$ cat src/rtl/vga_pkg.sv
// Shared definitions for the VGA scan-out path: default geometry, pixel type
// and the VRAM arbiter state encoding.
package vga_pkg;

    localparam int unsigned H_ACTIVE_DEF = 640;
    localparam int unsigned V_ACTIVE_DEF = 480;
    localparam int unsigned PIX_DW_DEF   = 12;

    // One RGB444 pixel.
    typedef logic [PIX_DW_DEF-1:0] pixel_t;

    typedef enum logic [1:0] {
        StIdle = 2'd0,
        StFill = 2'd1,
        StRun  = 2'd2
    } arb_state_e;

endpackage

$ cat src/rtl/vram_prefetch_fifo.sv
// First-word-fall-through prefetch FIFO: the head entry is always visible on
// rdata_o, and a pop simply advances past it. flush_i empties the FIFO and
// takes priority over a push or pop in the same cycle.
module vram_prefetch_fifo #(
    parameter int unsigned DW    = 12,
    parameter int unsigned DEPTH = 8,
    localparam int unsigned PW   = $clog2(DEPTH),
    localparam int unsigned CW   = PW + 1
) (
    input  logic          clk,
    input  logic          rst_n,
    input  logic          flush_i,
    input  logic          push_i,
    input  logic [DW-1:0] wdata_i,
    input  logic          pop_i,
    output logic [DW-1:0] rdata_o,
    output logic [CW-1:0] count_o,
    output logic          empty_o
);

    logic [DW-1:0] storage_q [DEPTH];
    logic [PW-1:0] wr_ptr_q, wr_ptr_d;
    logic [PW-1:0] rd_ptr_q, rd_ptr_d;
    logic [CW-1:0] count_q, count_d;

    // Pointer and occupancy update; pointers wrap naturally (DEPTH is 2^PW).
    always_comb begin
        wr_ptr_d = wr_ptr_q;
        rd_ptr_d = rd_ptr_q;
        count_d  = count_q;
        if (flush_i) begin
            wr_ptr_d = '0;
            rd_ptr_d = '0;
            count_d  = '0;
        end else begin
            if (push_i) wr_ptr_d = wr_ptr_q + PW'(1);
            if (pop_i)  rd_ptr_d = rd_ptr_q + PW'(1);
            count_d = count_q + CW'(push_i) - CW'(pop_i);
        end
    end

    // Control state register.
    always_ff @(posedge clk or negedge rst_n) begin
        if (!rst_n) begin
            wr_ptr_q <= '0;
            rd_ptr_q <= '0;
            count_q  <= '0;
        end else begin
            wr_ptr_q <= wr_ptr_d;
            rd_ptr_q <= rd_ptr_d;
            count_q  <= count_d;
        end
    end

    // Data storage; contents are don't-care until written, so no reset.
    always_ff @(posedge clk) begin
        if (push_i && !flush_i) storage_q[wr_ptr_q] <= wdata_i;
    end

    assign rdata_o = storage_q[rd_ptr_q];
    assign count_o = count_q;
    assign empty_o = (count_q == '0);

endmodule

$ cat src/rtl/vram_scan_arbiter.sv
// Single-port VRAM arbiter between display prefetch (priority) and a game-logic
// writer. Optional feature: define VRAM_WR_SLOT_EN to let a writer that has
// waited 16 cycles steal one display slot in RUN when the FIFO holds >= 2.
module vram_scan_arbiter
    import vga_pkg::*;
#(
    parameter int unsigned AW         = 19,
    parameter int unsigned DW         = 12,
    parameter int unsigned H_ACTIVE   = H_ACTIVE_DEF,
    parameter int unsigned V_ACTIVE   = V_ACTIVE_DEF,
    parameter int unsigned FIFO_DEPTH = 8
) (
    input  logic          clk,
    input  logic          rst_n,
    input  logic          frame_start,
    input  logic          pix_req,
    output logic [DW-1:0] pix_data,
    output logic          underflow,
    input  logic          wr_valid,
    output logic          wr_ready,
    input  logic [AW-1:0] wr_addr,
    input  logic [DW-1:0] wr_data,
    output logic          mem_en,
    output logic          mem_we,
    output logic [AW-1:0] mem_addr,
    output logic [DW-1:0] mem_wdata,
    input  logic [DW-1:0] mem_rdata
);

    localparam int unsigned CW = $clog2(FIFO_DEPTH) + 1;
    localparam logic [AW-1:0] PIX_TOTAL = AW'(H_ACTIVE * V_ACTIVE);

    arb_state_e    state_q, state_d;
    logic [AW-1:0] fetch_addr_q, fetch_addr_d;
    logic          inflight_q, inflight_d;
    logic [1:0]    discard_q, discard_d;
    logic          underflow_q, underflow_d;

    logic [CW-1:0] fifo_count;
    logic          fifo_empty;
    logic [DW-1:0] fifo_head;
    logic          fill_room, rd_issue, wr_grant, force_wr, push, pop;

`ifdef VRAM_WR_SLOT_EN
    logic [3:0] wait_q, wait_d;
`endif

    // Arbitration: display read unless the starved writer is forced through.
    always_comb begin
        fill_room = ({1'b0, fifo_count} + {{CW{1'b0}}, inflight_q}) < (CW + 1)'(FIFO_DEPTH);
`ifdef VRAM_WR_SLOT_EN
        force_wr = wr_valid && (state_q == StRun) && (wait_q == 4'd15) &&
                   (fifo_count >= CW'(2));
`else
        force_wr = 1'b0;
`endif
        rd_issue = (state_q != StIdle) && (fetch_addr_q < PIX_TOTAL) && fill_room && !force_wr;
        // Gated by rst_n so every output reads 0 while reset is held.
        wr_grant = rst_n && wr_valid && !rd_issue &&
                   ((state_q == StRun) || (state_q == StIdle));
    end

    // VRAM port and writer handshake.
    always_comb begin
        mem_en    = rd_issue || wr_grant;
        mem_we    = wr_grant;
        mem_addr  = '0;
        mem_wdata = '0;
        if (rd_issue) begin
            mem_addr = fetch_addr_q;
        end else if (wr_grant) begin
            mem_addr  = wr_addr;
            mem_wdata = wr_data;
        end
        wr_ready = wr_grant;
    end

    // Read return, pixel consume and flush bookkeeping.
    always_comb begin
        // A read issued in the frame_start cycle belongs to the old frame.
        push         = inflight_q && (discard_q == 2'd0) && !frame_start;
        pop          = pix_req && !fifo_empty && !frame_start;
        inflight_d   = rd_issue;
        fetch_addr_d = fetch_addr_q;
        discard_d    = discard_q;
        underflow_d  = underflow_q;
        if (frame_start) begin
            fetch_addr_d = '0;
            // Any data returning now is dropped by the flush itself.
            discard_d    = {1'b0, rd_issue};
            underflow_d  = 1'b0;
        end else begin
            if (rd_issue) fetch_addr_d = fetch_addr_q + AW'(1);
            if (inflight_q && (discard_q != 2'd0)) discard_d = discard_q - 2'd1;
            if (pix_req && fifo_empty) underflow_d = 1'b1;
        end
    end

    // State machine next-state.
    always_comb begin
        state_d = state_q;
        unique case (state_q)
            StIdle: if (frame_start) state_d = StFill;
            StFill: begin
                if (frame_start) state_d = StFill;
                else if (fifo_count == CW'(FIFO_DEPTH)) state_d = StRun;
            end
            StRun:  if (frame_start) state_d = StFill;
            default: state_d = StIdle;
        endcase
    end

    // Arbiter state registers.
    always_ff @(posedge clk or negedge rst_n) begin
        if (!rst_n) begin
            state_q      <= StIdle;
            fetch_addr_q <= '0;
            inflight_q   <= 1'b0;
            discard_q    <= 2'd0;
            underflow_q  <= 1'b0;
        end else begin
            state_q      <= state_d;
            fetch_addr_q <= fetch_addr_d;
            inflight_q   <= inflight_d;
            discard_q    <= discard_d;
            underflow_q  <= underflow_d;
        end
    end

`ifdef VRAM_WR_SLOT_EN
    // Writer starvation counter: consecutive cycles with wr_valid and no grant.
    always_comb begin
        wait_d = wait_q;
        if (!wr_valid || wr_grant) wait_d = 4'd0;
        else if (wait_q != 4'd15) wait_d = wait_q + 4'd1;
    end

    // Starvation counter register.
    always_ff @(posedge clk or negedge rst_n) begin
        if (!rst_n) wait_q <= 4'd0;
        else        wait_q <= wait_d;
    end
`endif

    assign underflow = underflow_q;
    assign pix_data  = pop ? fifo_head : '0;

    vram_prefetch_fifo #(
        .DW    (DW),
        .DEPTH (FIFO_DEPTH)
    ) u_fifo (
        .clk     (clk),
        .rst_n   (rst_n),
        .flush_i (frame_start),
        .push_i  (push),
        .wdata_i (mem_rdata),
        .pop_i   (pop),
        .rdata_o (fifo_head),
        .count_o (fifo_count),
        .empty_o (fifo_empty)
    );

endmodule

$ cat config.mk
export PLATFORM = asap7
export DESIGN_NAME = vram_scan_arbiter
export DESIGN_NICKNAME = d
export VERILOG_FILES = /design/src/rtl/vga_pkg.sv /design/src/rtl/vram_prefetch_fifo.sv /design/src/rtl/vram_scan_arbiter.sv
export SDC_FILE = /design/constraint.sdc
export NUM_CORES = 1
export LEC_CHECK = 0
export ABC_AREA = 0
export BUFFER_PORTS_ARGS = -buffer_cell BUFx3_ASAP7_75t_R
export CAP_MARGIN = 5
export CORE_MARGIN = 0.75
export CORE_UTILIZATION = 60
export CORNER = WC
export CTS_CLUSTER_DIAMETER = 20
export DETAILED_ROUTE_END_ITERATION = 16
export HOLD_SLACK_MARGIN = 6.0
export PLACE_DENSITY = 0.8
export SKIP_LAST_GASP = 1
export SLEW_MARGIN = 25
export SYNTH_ARGS = -nofsm -noshare
export SYNTH_HDL_FRONTEND = slang
export SYNTH_HIERARCHICAL = 1
export SYNTH_MINIMUM_KEEP_SIZE = 0
export SYNTH_SLANG_ARGS = --single-unit
$ cat constraint.sdc
# times in ps, capacitances in fF
create_clock -name clk -period 1240 [get_ports clk]
set_input_delay 62 -clock clk [delete_from_list [all_inputs] [get_ports clk]]
set_output_delay 62 -clock clk [all_outputs]
set_load 1 [all_outputs]
After elaboration in Yosys (flattened, before gate mapping)
Memories as Yosys holds them, arrays and structs flattened.
Cells that the tools add are included.
- bits in registers: 35
- RAM bits: 96
- input port bits: 48
- memories kept: 1
- add/subtract/negate cells: 7
- $lt $le $gt $ge: 2
- equal/unequal tests: 5
- mux-type cells: 22
- reduce and logical (&&, ||, !) cells: 29
- memory list (memory ; words ; width ; rd ports ; clocked after Yosys merged registers in ; write ports ; line ; RTL):
    u_fifo.storage_q ; 8 ; 12 ; 1 ; 0 ; 1 ; vram_prefetch_fifo.sv:21 ; logic [DW-1:0] storage_q [DEPTH];
- operators by type and width (cell ; count):
    $mux W19 ; 4
    $mux W12 ; 3
    $add A19 B1 Y19 const B ; 1
    $lt A19 B19 Y1 const B ; 1
    $reduce_bool A2 Y1 ; 7
    $logic_and A1 B1 Y1 ; 12
    $mux W3 ; 4
    $mux W2 ; 5
    $add A3 B1 Y3 const B ; 2
    $add A4 B1 Y5 ; 1
    $lt A5 B4 Y1 const B ; 1
    $add A4 B1 Y4 ; 1
    $eq A4 B4 Y1 const B ; 1
    $logic_not A2 Y1 ; 2
    $logic_not A4 Y1 ; 1
    $mux W1 ; 4
    $mux W4 ; 1
    $pmux W2 S2 ; 1
    $sub A4 B1 Y4 ; 1
    $logic_not A1 Y1 ; 3
    $ne A3 B3 Y1 const B ; 1
    $eq A2 B1 Y1 const B ; 1
    $eq A2 B2 Y1 const B ; 1
    $logic_or A1 B1 Y1 ; 2
    4 further kinds ; 4

Depth between registers and ports, before layout
Gate-level depths: netlist (run 1).
- word-level depth: 8
- gate-level depth with buffers: 11
- depth with buffers taken out: 9

By module
The synthesis (run 1) kept the hierarchy.
- modules (own cells, without submodules) (module ; times used ; cells an instance ; area each (um^2) ; seq. area each (um^2)):
    vram_prefetch_fifo ; 1 ; 576 ; 75.058 ; 31.784
    vram_scan_arbiter ; 1 ; 201 ; 25.967 ; 9.477

Least setup slack after synthesis (run 1)
OpenSTA, ideal clock, no wires.
- kind: flip-flop to flip-flop
- start point: register u_fifo.count_q[0], in the netlist u_fifo/count_o[0]
- end point: register u_fifo.count_q[2], in the netlist u_fifo/count_o[2]
- library setup time: 34.2 ps
- data arrival time: 503.4 ps
- required time: 1205.8 ps
- setup slack: 702.4 ps
- stages on the path, launching flop included: 11
- buffers on the path: 1
- cell sequence: DFFASRHQNx1 -> AND4x1 -> INVx1 -> AND3x1 -> BUFx2 -> XNOR2x2 -> NAND2x1 -> FAx1 -> XNOR2x2 -> XNOR2x2 -> AND2x2
- longest elaborated chain between the ends: 6
- elaborated cells between the ends (all ways): 7
- those cells by class: add/sub (2); mux (1); reduce/logical (4)
- RTL lines (what ; line ; RTL):
    start: declaration ; vram_prefetch_fifo.sv:24 ; logic [CW-1:0] count_q, count_d;
    start signal: assignment ; vram_prefetch_fifo.sv:51 ; count_q <= count_d;
    $logic_not A4 Y1 ; vram_prefetch_fifo.sv:62 ; assign empty_o = (count_q == '0);
    named net fifo_empty ; vram_scan_arbiter.sv:40 ; logic fifo_empty;
    $logic_not A1 Y1 ; vram_scan_arbiter.sv:82 ; pop = pix_req && !fifo_empty && !frame_start;
    $logic_and A1 B1 Y1 (2 in series) ; vram_scan_arbiter.sv:82 ;
    named net pop ; vram_scan_arbiter.sv:42 ; logic fill_room, rd_issue, wr_grant, force_wr, push, pop;
    $sub A4 B1 Y4 ; vram_prefetch_fifo.sv:38 ; count_d = count_q + CW'(push_i) - CW'(pop_i);
    $mux W4 ; vram_prefetch_fifo.sv:31 ; if (flush_i) begin
    named net u_fifo.count_d[2] ; vram_prefetch_fifo.sv:24 ;
The timed path passes the listed nets, and every way through them passes these cells.
A chain may end at the register's enable or synchronous reset.

Final worst setup path (run 1)
- start point: register u_fifo.count_q[1], in the netlist u_fifo/count_o[1]
- end point: output port mem_addr[15]
- longest elaborated chain between the ends: 8
- RTL lines (what ; line ; RTL):
    $add A4 B1 Y5 * ; vram_scan_arbiter.sv:50 ; fill_room = ({1'b0, fifo_count} + {{CW{1'b0}}, inflight_q}) < (CW + 1)'(FIFO_DEPTH);
    $lt A5 B4 Y1 * ; vram_scan_arbiter.sv:50 ;
    $logic_and A1 B1 Y1 * ; vram_scan_arbiter.sv:57 ; rd_issue = (state_q != StIdle) && (fetch_addr_q < PIX_TOTAL) && fill_room && !force_wr;
    $logic_not A1 Y1 ; vram_scan_arbiter.sv:59 ; wr_grant = rst_n && wr_valid && !rd_issue &&
    $logic_and A1 B1 Y1 (2 in series) ; vram_scan_arbiter.sv:59 ;
    $mux W19 ; vram_scan_arbiter.sv:71 ; end else if (wr_grant) begin
    $mux W19 * ; vram_scan_arbiter.sv:69 ; if (rd_issue) begin
    end: declaration ; vram_scan_arbiter.sv:25 ; output logic [AW-1:0] mem_addr,
Every way passes the cells marked *; elsewhere a longest branch is shown, timed or not.

==> qor.yml, run 1 <==
status: "completed"
cp.arrival_ps: 656
synth_top_area_frac: 0.277
cts_root_buffer: "BUFx4"
dr_total_vias: 7068
wirelength_um: 1930
finalSetupTns_ps: 0
synth_compound_area_frac: 0.230
ant_nets: 0
rsz0062_at_grt: "no"
firstDrtPassIters: 3
drc: 0
placed_cells: 949
final_cell_mix: "NAND2x1, OA21x2, DFFHQNx1"
yosysSeqAreaShare: 0.408
endpoint_kind: "output pin"
synth_comb_area_leader: "simple AND/OR/NAND/NOR gates"
finalInstanceArea_um2: 115
final_common_cell: "NAND2x1"
placed_area_um2: 108
ys_async_sr_fraction: 0.267
power_density_mw_per_mm2: 2940
drt_iter0_markers: 127
finalCritPeriodShare: 0.579
fp.dieH_um: 14.5
gp_congestion: 0.563
p_leak_nw: 1530
syn_area_per_cell_um2: 0.130
cts_tree: "built"
dieArea_um2: 210
maxSlewHeadroom: 0.320
cts_max_path_buffers: 2
grt_pass1_vias: 6666
grt_usage: 0.117
drive_above_1_share: 0.393
synth_cells: 777
nets: 942
crit_fanout: 26
critPathRequiredTime_ps: 1178
post_cts.repair.setup_buffers: 0
drv_cap: 0
core_area_um2: 164
htreeDepth: 4
setup_viol_count_final: 0
dp_hpwl_um: 1250
io_buffers: 94
ir_drop_uv: 1050
slowest_stage: "DFFASRHQNx1"
vias_per_cell: 7.08
regArea_um2: 41.3
synth_fa_ha_area_frac: 0.00202
synth_cell_types: 33
synth_flop_cell: "DFFHQNx1"
row_count: 47
fillers: 830
cts_buffers: 17
finalClockSkew_ps: 7.74
max_stage_delay_ps: 104
worst_slew_pin_slew_ps: 217
worstSetupPathType: "reg2out"
path_clk_slew_ps: 21
path_cells: "INVx1 -> AND2x2 -> AO31x2 -> OR2x2 -> INVx2 -> AO22x1 -> BUFx3"
clock-sinks: 131
synthTopCellsByArea: "DFFHQNx1, DFFASRHQNx1, NAND2x1, OA21x2, OA211x2"
chipWidth_um: 14.5
yosys.area.top_type: "DFFHQNx1"
fin_util: 0.697
clkLatencyLatePin_ps: 122
ios: 95
path_buf_inv: 3
timing.hold.ws_ps: 8.21
instances_no_fill: 999
hold_path.class: "in2async"
ys_ff_latch: 131
area.growth.synth_to_final_pct: 13.5
synth_area_um2: 101
multi_input_area_um2: 49.4
synth_xor_area_frac: 0.0191
synth-simple-area-share: 0.238
grt_max_degree: 99
setup.worst_path.start_class: "register"
wire_per_inst_um: 1.93
grt.overflow.total: 0
num_antenna_cells: 0
critPathTopFamily: "buffers and inverters"
max_freq_mhz: 1390
fin_crit_ps: 718
ys.warnings.count: 33
start_util: 0.614
grt_pass1_wl_um: 3180
hold_violations: 0
final_max_slew_viol_count: 0
[worst min-delay path, stage by stage]
cell   delay (ps)
BUFx2          19
BUFx3          23
BUFx3          75
[layout make-up]
| class | count | area share |
|---|---|---|
| tie cells | 35 | 0.0133 |
| inverters | 90 | 0.0347 |
| flip-flops and latches | 131 | 0.360 |
| clock buffers | 29 | 0.0412 |
| repair buffers | 123 | 0.0952 |
| multi-input cells | 495 | 0.431 |
| well taps | 94 | 0.0239 |
| clock inverters | 2 | 0.00127 |
[timing repair]
| item | 4_1_cts | 5_1_grt |
|---|---|---|
| hold buffers | 17 | 0 |
| resized for setup | 0 | 0 |
| hold endpoints to repair | 137 | 0 |
[where the power goes]
part / leakage (nW) / total (W) / switching [W] / internal (W)
combinational: 1050 / 0.000113 / 0.0000459 / 0.0000656
clock: 93.8 / 0.0000955 / 0.0000369 / 0.0000585
sequential: 388 / 0.000130 / 0.0000130 / 0.000116
total: 1530 / 0.000338 / 0.0000958 / 0.000240
[path summary, 6_finish.rpt]
kind                                                   from                               end  slack (ps)  cells past startpoint
min in group clk                               mem_rdata[4]  u_fifo/storage_q[7][4]$_DFFE_PP_          12                      3
worst min-delay path                                  rst_n            state_q[0]$_DFFE_PN0P_           8                      3
max in group asynchronous                             rst_n      fetch_addr_q[11]$_DFFE_PN0P_        1177                      3
worst min register to register  fetch_addr_q[9]$_DFFE_PN0P_       fetch_addr_q[9]$_DFFE_PN0P_          94                      1
worst max-delay path            u_fifo/count_o[1]$_DFF_PN0_                      mem_addr[15]         522                      7
worst max register to register  u_fifo/count_o[0]$_DFF_PN0_       u_fifo/count_o[2]$_DFF_PN0_         629                      9
[cells in the mapped netlist, drive strengths merged (18+ instances only)]
master	number
NAND2	143
OA21	111
DFFHQN	96
INV	90
BUF	59
OA211	42
DFFASRHQN	35
AO21	34
AND3	28
AND2	25
OR3	24
AO22	18
[metrics by stage]
stage	power [W]	worst slack, ps
2_1_floorplan	0.000226	702
3_3_place_gp	0.000241	585
3_5_place_dp	0.000243	571
4_1_cts	0.000337	521
5_1_grt	0.000348	493
6_report	0.000338	522
[registers in the layout (all words and copies together), names as in the netlist]
| register | flops |
|---|---|
| u_fifo/storage_q | 96 |
| inflight_q | 1 |
| state_q | 2 |
| u_fifo/rd_ptr_q | 3 |
| fetch_addr_q | 19 |
| u_fifo/count_o | 4 |
| discard_q | 2 |
| u_fifo/wr_ptr_q | 3 |
| underflow | 1 |
[cell families (layout without fill, tap and decap cells)]
| kind of cell | after synthesis | in the layout |
|---|---|---|
| buffers and inverters | 149 | 244 |
| AND/OR/NAND/NOR | 266 | 266 |
| XOR/XNOR | 12 | 12 |
| flip-flops | 131 | 131 |
| AO/OA/AOI/OAI | 216 | 216 |
| adder cells (fa/ha/maj) | 1 | 1 |
| other | 2 | 35 |
[per-layer routing]
metal | up-vias | track usage | routed length (um)
M7 | - | 0 | 0
M6 | 0 | 0 | 0
M5 | 0 | 0.0253 | 36
M4 | 43 | 0.0339 | 197
M3 | 407 | 0.241 | 965
M2 | 3837 | 0.267 | 730
M1 | 2781 | - | -
Power figures use the tool's default switching activity.
==> run 2: changes to the inputs <==
--- a/config.mk
+++ b/config.mk
@@ -9,12 +9,12 @@
 export BUFFER_PORTS_ARGS = -buffer_cell BUFx3_ASAP7_75t_R
 export CAP_MARGIN = 5
 export CORE_MARGIN = 0.75
-export CORE_UTILIZATION = 60
+export CORE_UTILIZATION = 53
 export CORNER = WC
 export CTS_CLUSTER_DIAMETER = 20
 export DETAILED_ROUTE_END_ITERATION = 16
 export HOLD_SLACK_MARGIN = 6.0
-export PLACE_DENSITY = 0.8
+export PLACE_DENSITY = 0.75
 export SKIP_LAST_GASP = 1
 export SLEW_MARGIN = 25
 export SYNTH_ARGS = -nofsm -noshare
==> constraint.sdc (replaced) <==
# times in ps, capacitances in fF
create_clock -name clk -period 630 [get_ports clk]
set_input_delay 31.5 -clock clk [delete_from_list [all_inputs] [get_ports clk]]
set_output_delay 31.5 -clock clk [all_outputs]
set_load 1 [all_outputs]
==> run 2 against run 1 <==
Effect of this change: first-iteration DRC count is 31% higher; flip-flop and latch count stayed put; non-clock buffer count is 36 higher; sequential power is 96% higher; worst setup slack worse by 490 ps; clock-buffer cell count is 5 lower; via count is 2.3% higher; total power is 110% higher; final area is 3.5% higher; sequential share of layout area is 1.2 points lower; die area is 12% higher.
==> qor.yml, run 2 (synthesized netlist as in run 1, its figures left out) <==
drt_iter0_markers: 167
cts_root_buffer: "BUFx4"
start_util: 0.543
ant_nets: 0
worst_slew_pin_slew_ps: 190
startpoint: "u_fifo/count_o[1]$_DFF_PN0_"
grt_pass1_vias: 6713
drive_above_1_share: 0.417
chipWidth_um: 15.3
worstSetupPathType: "reg2out"
clkLatencyLatePin_ps: 128
endpoint_kind: "output pin"
maxSlewHeadroom: 0.406
dieArea_um2: 234
dp_hpwl_um: 1320
area.growth.synth_to_final_pct: 17.5
max_freq_mhz: 1670
drv_cap: 0
ir_drop_uv: 2060
cp.arrival_ps: 569
power_density_mw_per_mm2: 5880
finalClockSkew_ps: 14.1
num_antenna_cells: 0
firstDrtPassIters: 3
grt.overflow.total: 0
nets: 978
largest_reg_flops: 96
rsz0062_at_grt: "no"
status: "completed"
finalSetupTns_ps: 0
core_area_um2: 186
dr_total_vias: 7233
final_common_cell: "NAND2x1"
min_from: "mem_rdata[2]"
wire_per_inst_um: 1.86
worstReg2RegStart: "inflight_q$_DFF_PN0_"
finalCritPeriodShare: 0.953
row_count: 50
fin_crit_ps: 600
cts_buffers: 17
timing.hold.ws_ps: 10.6
max_flop_register: "u_fifo/storage_q"
clock-sinks: 131
grt_max_degree: 36
hold_path.class: "in2reg"
grt_usage: 0.104
place_ws_ps: 90.2
drc: 0
htreeDepth: 4
layout_setup_ws_ps: 29.6
setup_viol_count_final: 0
fp.dieH_um: 15.3
cts_tree: "built"
final_max_slew_viol_count: 0
setup.worst_path.start_class: "register"
gp_congestion: 0.558
vias_per_cell: 6.94
hold_violations: 0
final_cell_mix: "NAND2x1, OA21x2, DFFHQNx1"
ios: 95
critPathRequiredTime_ps: 599
cts_max_path_buffers: 2
grt_pass1_wl_um: 3130
crit_fanout: 26
io_buffers: 94
p_leak_nw: 1600
wirelength_um: 1940
path_clk_slew_ps: 22
[run 2: cell types whose count changed in the layout (fill, tap and decap cells not counted), moves of 3 or more]
cell	previous run	this run
BUFx6f	1	5
INVx3	2	6
BUFx24	0	3
BUFx2	28	56
BUFx4f	8	3
[run 2: layout make-up]
cell class	instances	area (um2)
clock buffers	24	5.13
clock inverters	8	0.685
fillers	911	67.2
inverters	90	3.99
multi-input cells	495	49.5
flip-flops and latches	131	41.3
well taps	100	2.92
tie cells	35	1.53
repair buffers	159	13.7
[run 2: timing repair]
action,4_1_cts,5_1_grt
hold buffers,30,11
gates resized for setup,3,1
endpoints found under the hold margin,143,64
endpoints found under the setup margin,25,18
setup buffers,2,0
[run 2: worst paths after layout]
kind | cells past startpoint | to | slack [ps]
max | 7 | mem_addr[12] | 30
min | 4 | u_fifo/storage_q[6][2]$_DFFE_PP_ | 11
max reg2reg | 7 | u_fifo/storage_q[1][5]$_DFFE_PP_ | 99
min reg2reg | 1 | fetch_addr_q[9]$_DFFE_PN0P_ | 89
max in group asynchronous | 8 | fetch_addr_q[14]$_DFFE_PN0P_ | 477
min in group asynchronous | 6 | state_q[1]$_DFFE_PN0P_ | 14
[run 2: critical path, stage by stage, from the launching register on]
cell,delay [ps]
DFFASRHQNx1,100
INVx1,51
AND2x2,47
AO31x2,54
OR2x6,64
INVx3,46
AO22x1,51
BUFx3,29
[run 2: metrics by stage]
| step | total power, W | util | area, um2 | instances |
|---|---|---|---|---|
| finish | 0.000698 | 0.639 | 119 | 1042 |
| global route | 0.000720 | 0.639 | 119 | 1042 |
| CTS | 0.000697 | 0.632 | 117 | 1029 |
| floorplan | 0.000443 | - | 102 | 810 |
| detailed placement | 0.000476 | 0.587 | 109 | 965 |
| global placement | 0.000473 | 0.587 | 109 | 965 |
[run 2: metal layers]
layer,track usage,vias to the layer above,wire length [um]
M4,0.0304,54,180
M6,0,0,0
M1,-,2854,-
M7,0,-,0
M3,0.214,370,955
M5,0.0252,0,43
M2,0.239,3955,763
[run 2: report_power, final]
part	total, W	switching, W	internal (W)
combinational	0.000224	0.0000900	0.000133
clock	0.000219	0.0000805	0.000139
sequential	0.000255	0.0000255	0.000229
total	0.000698	0.000196	0.000500
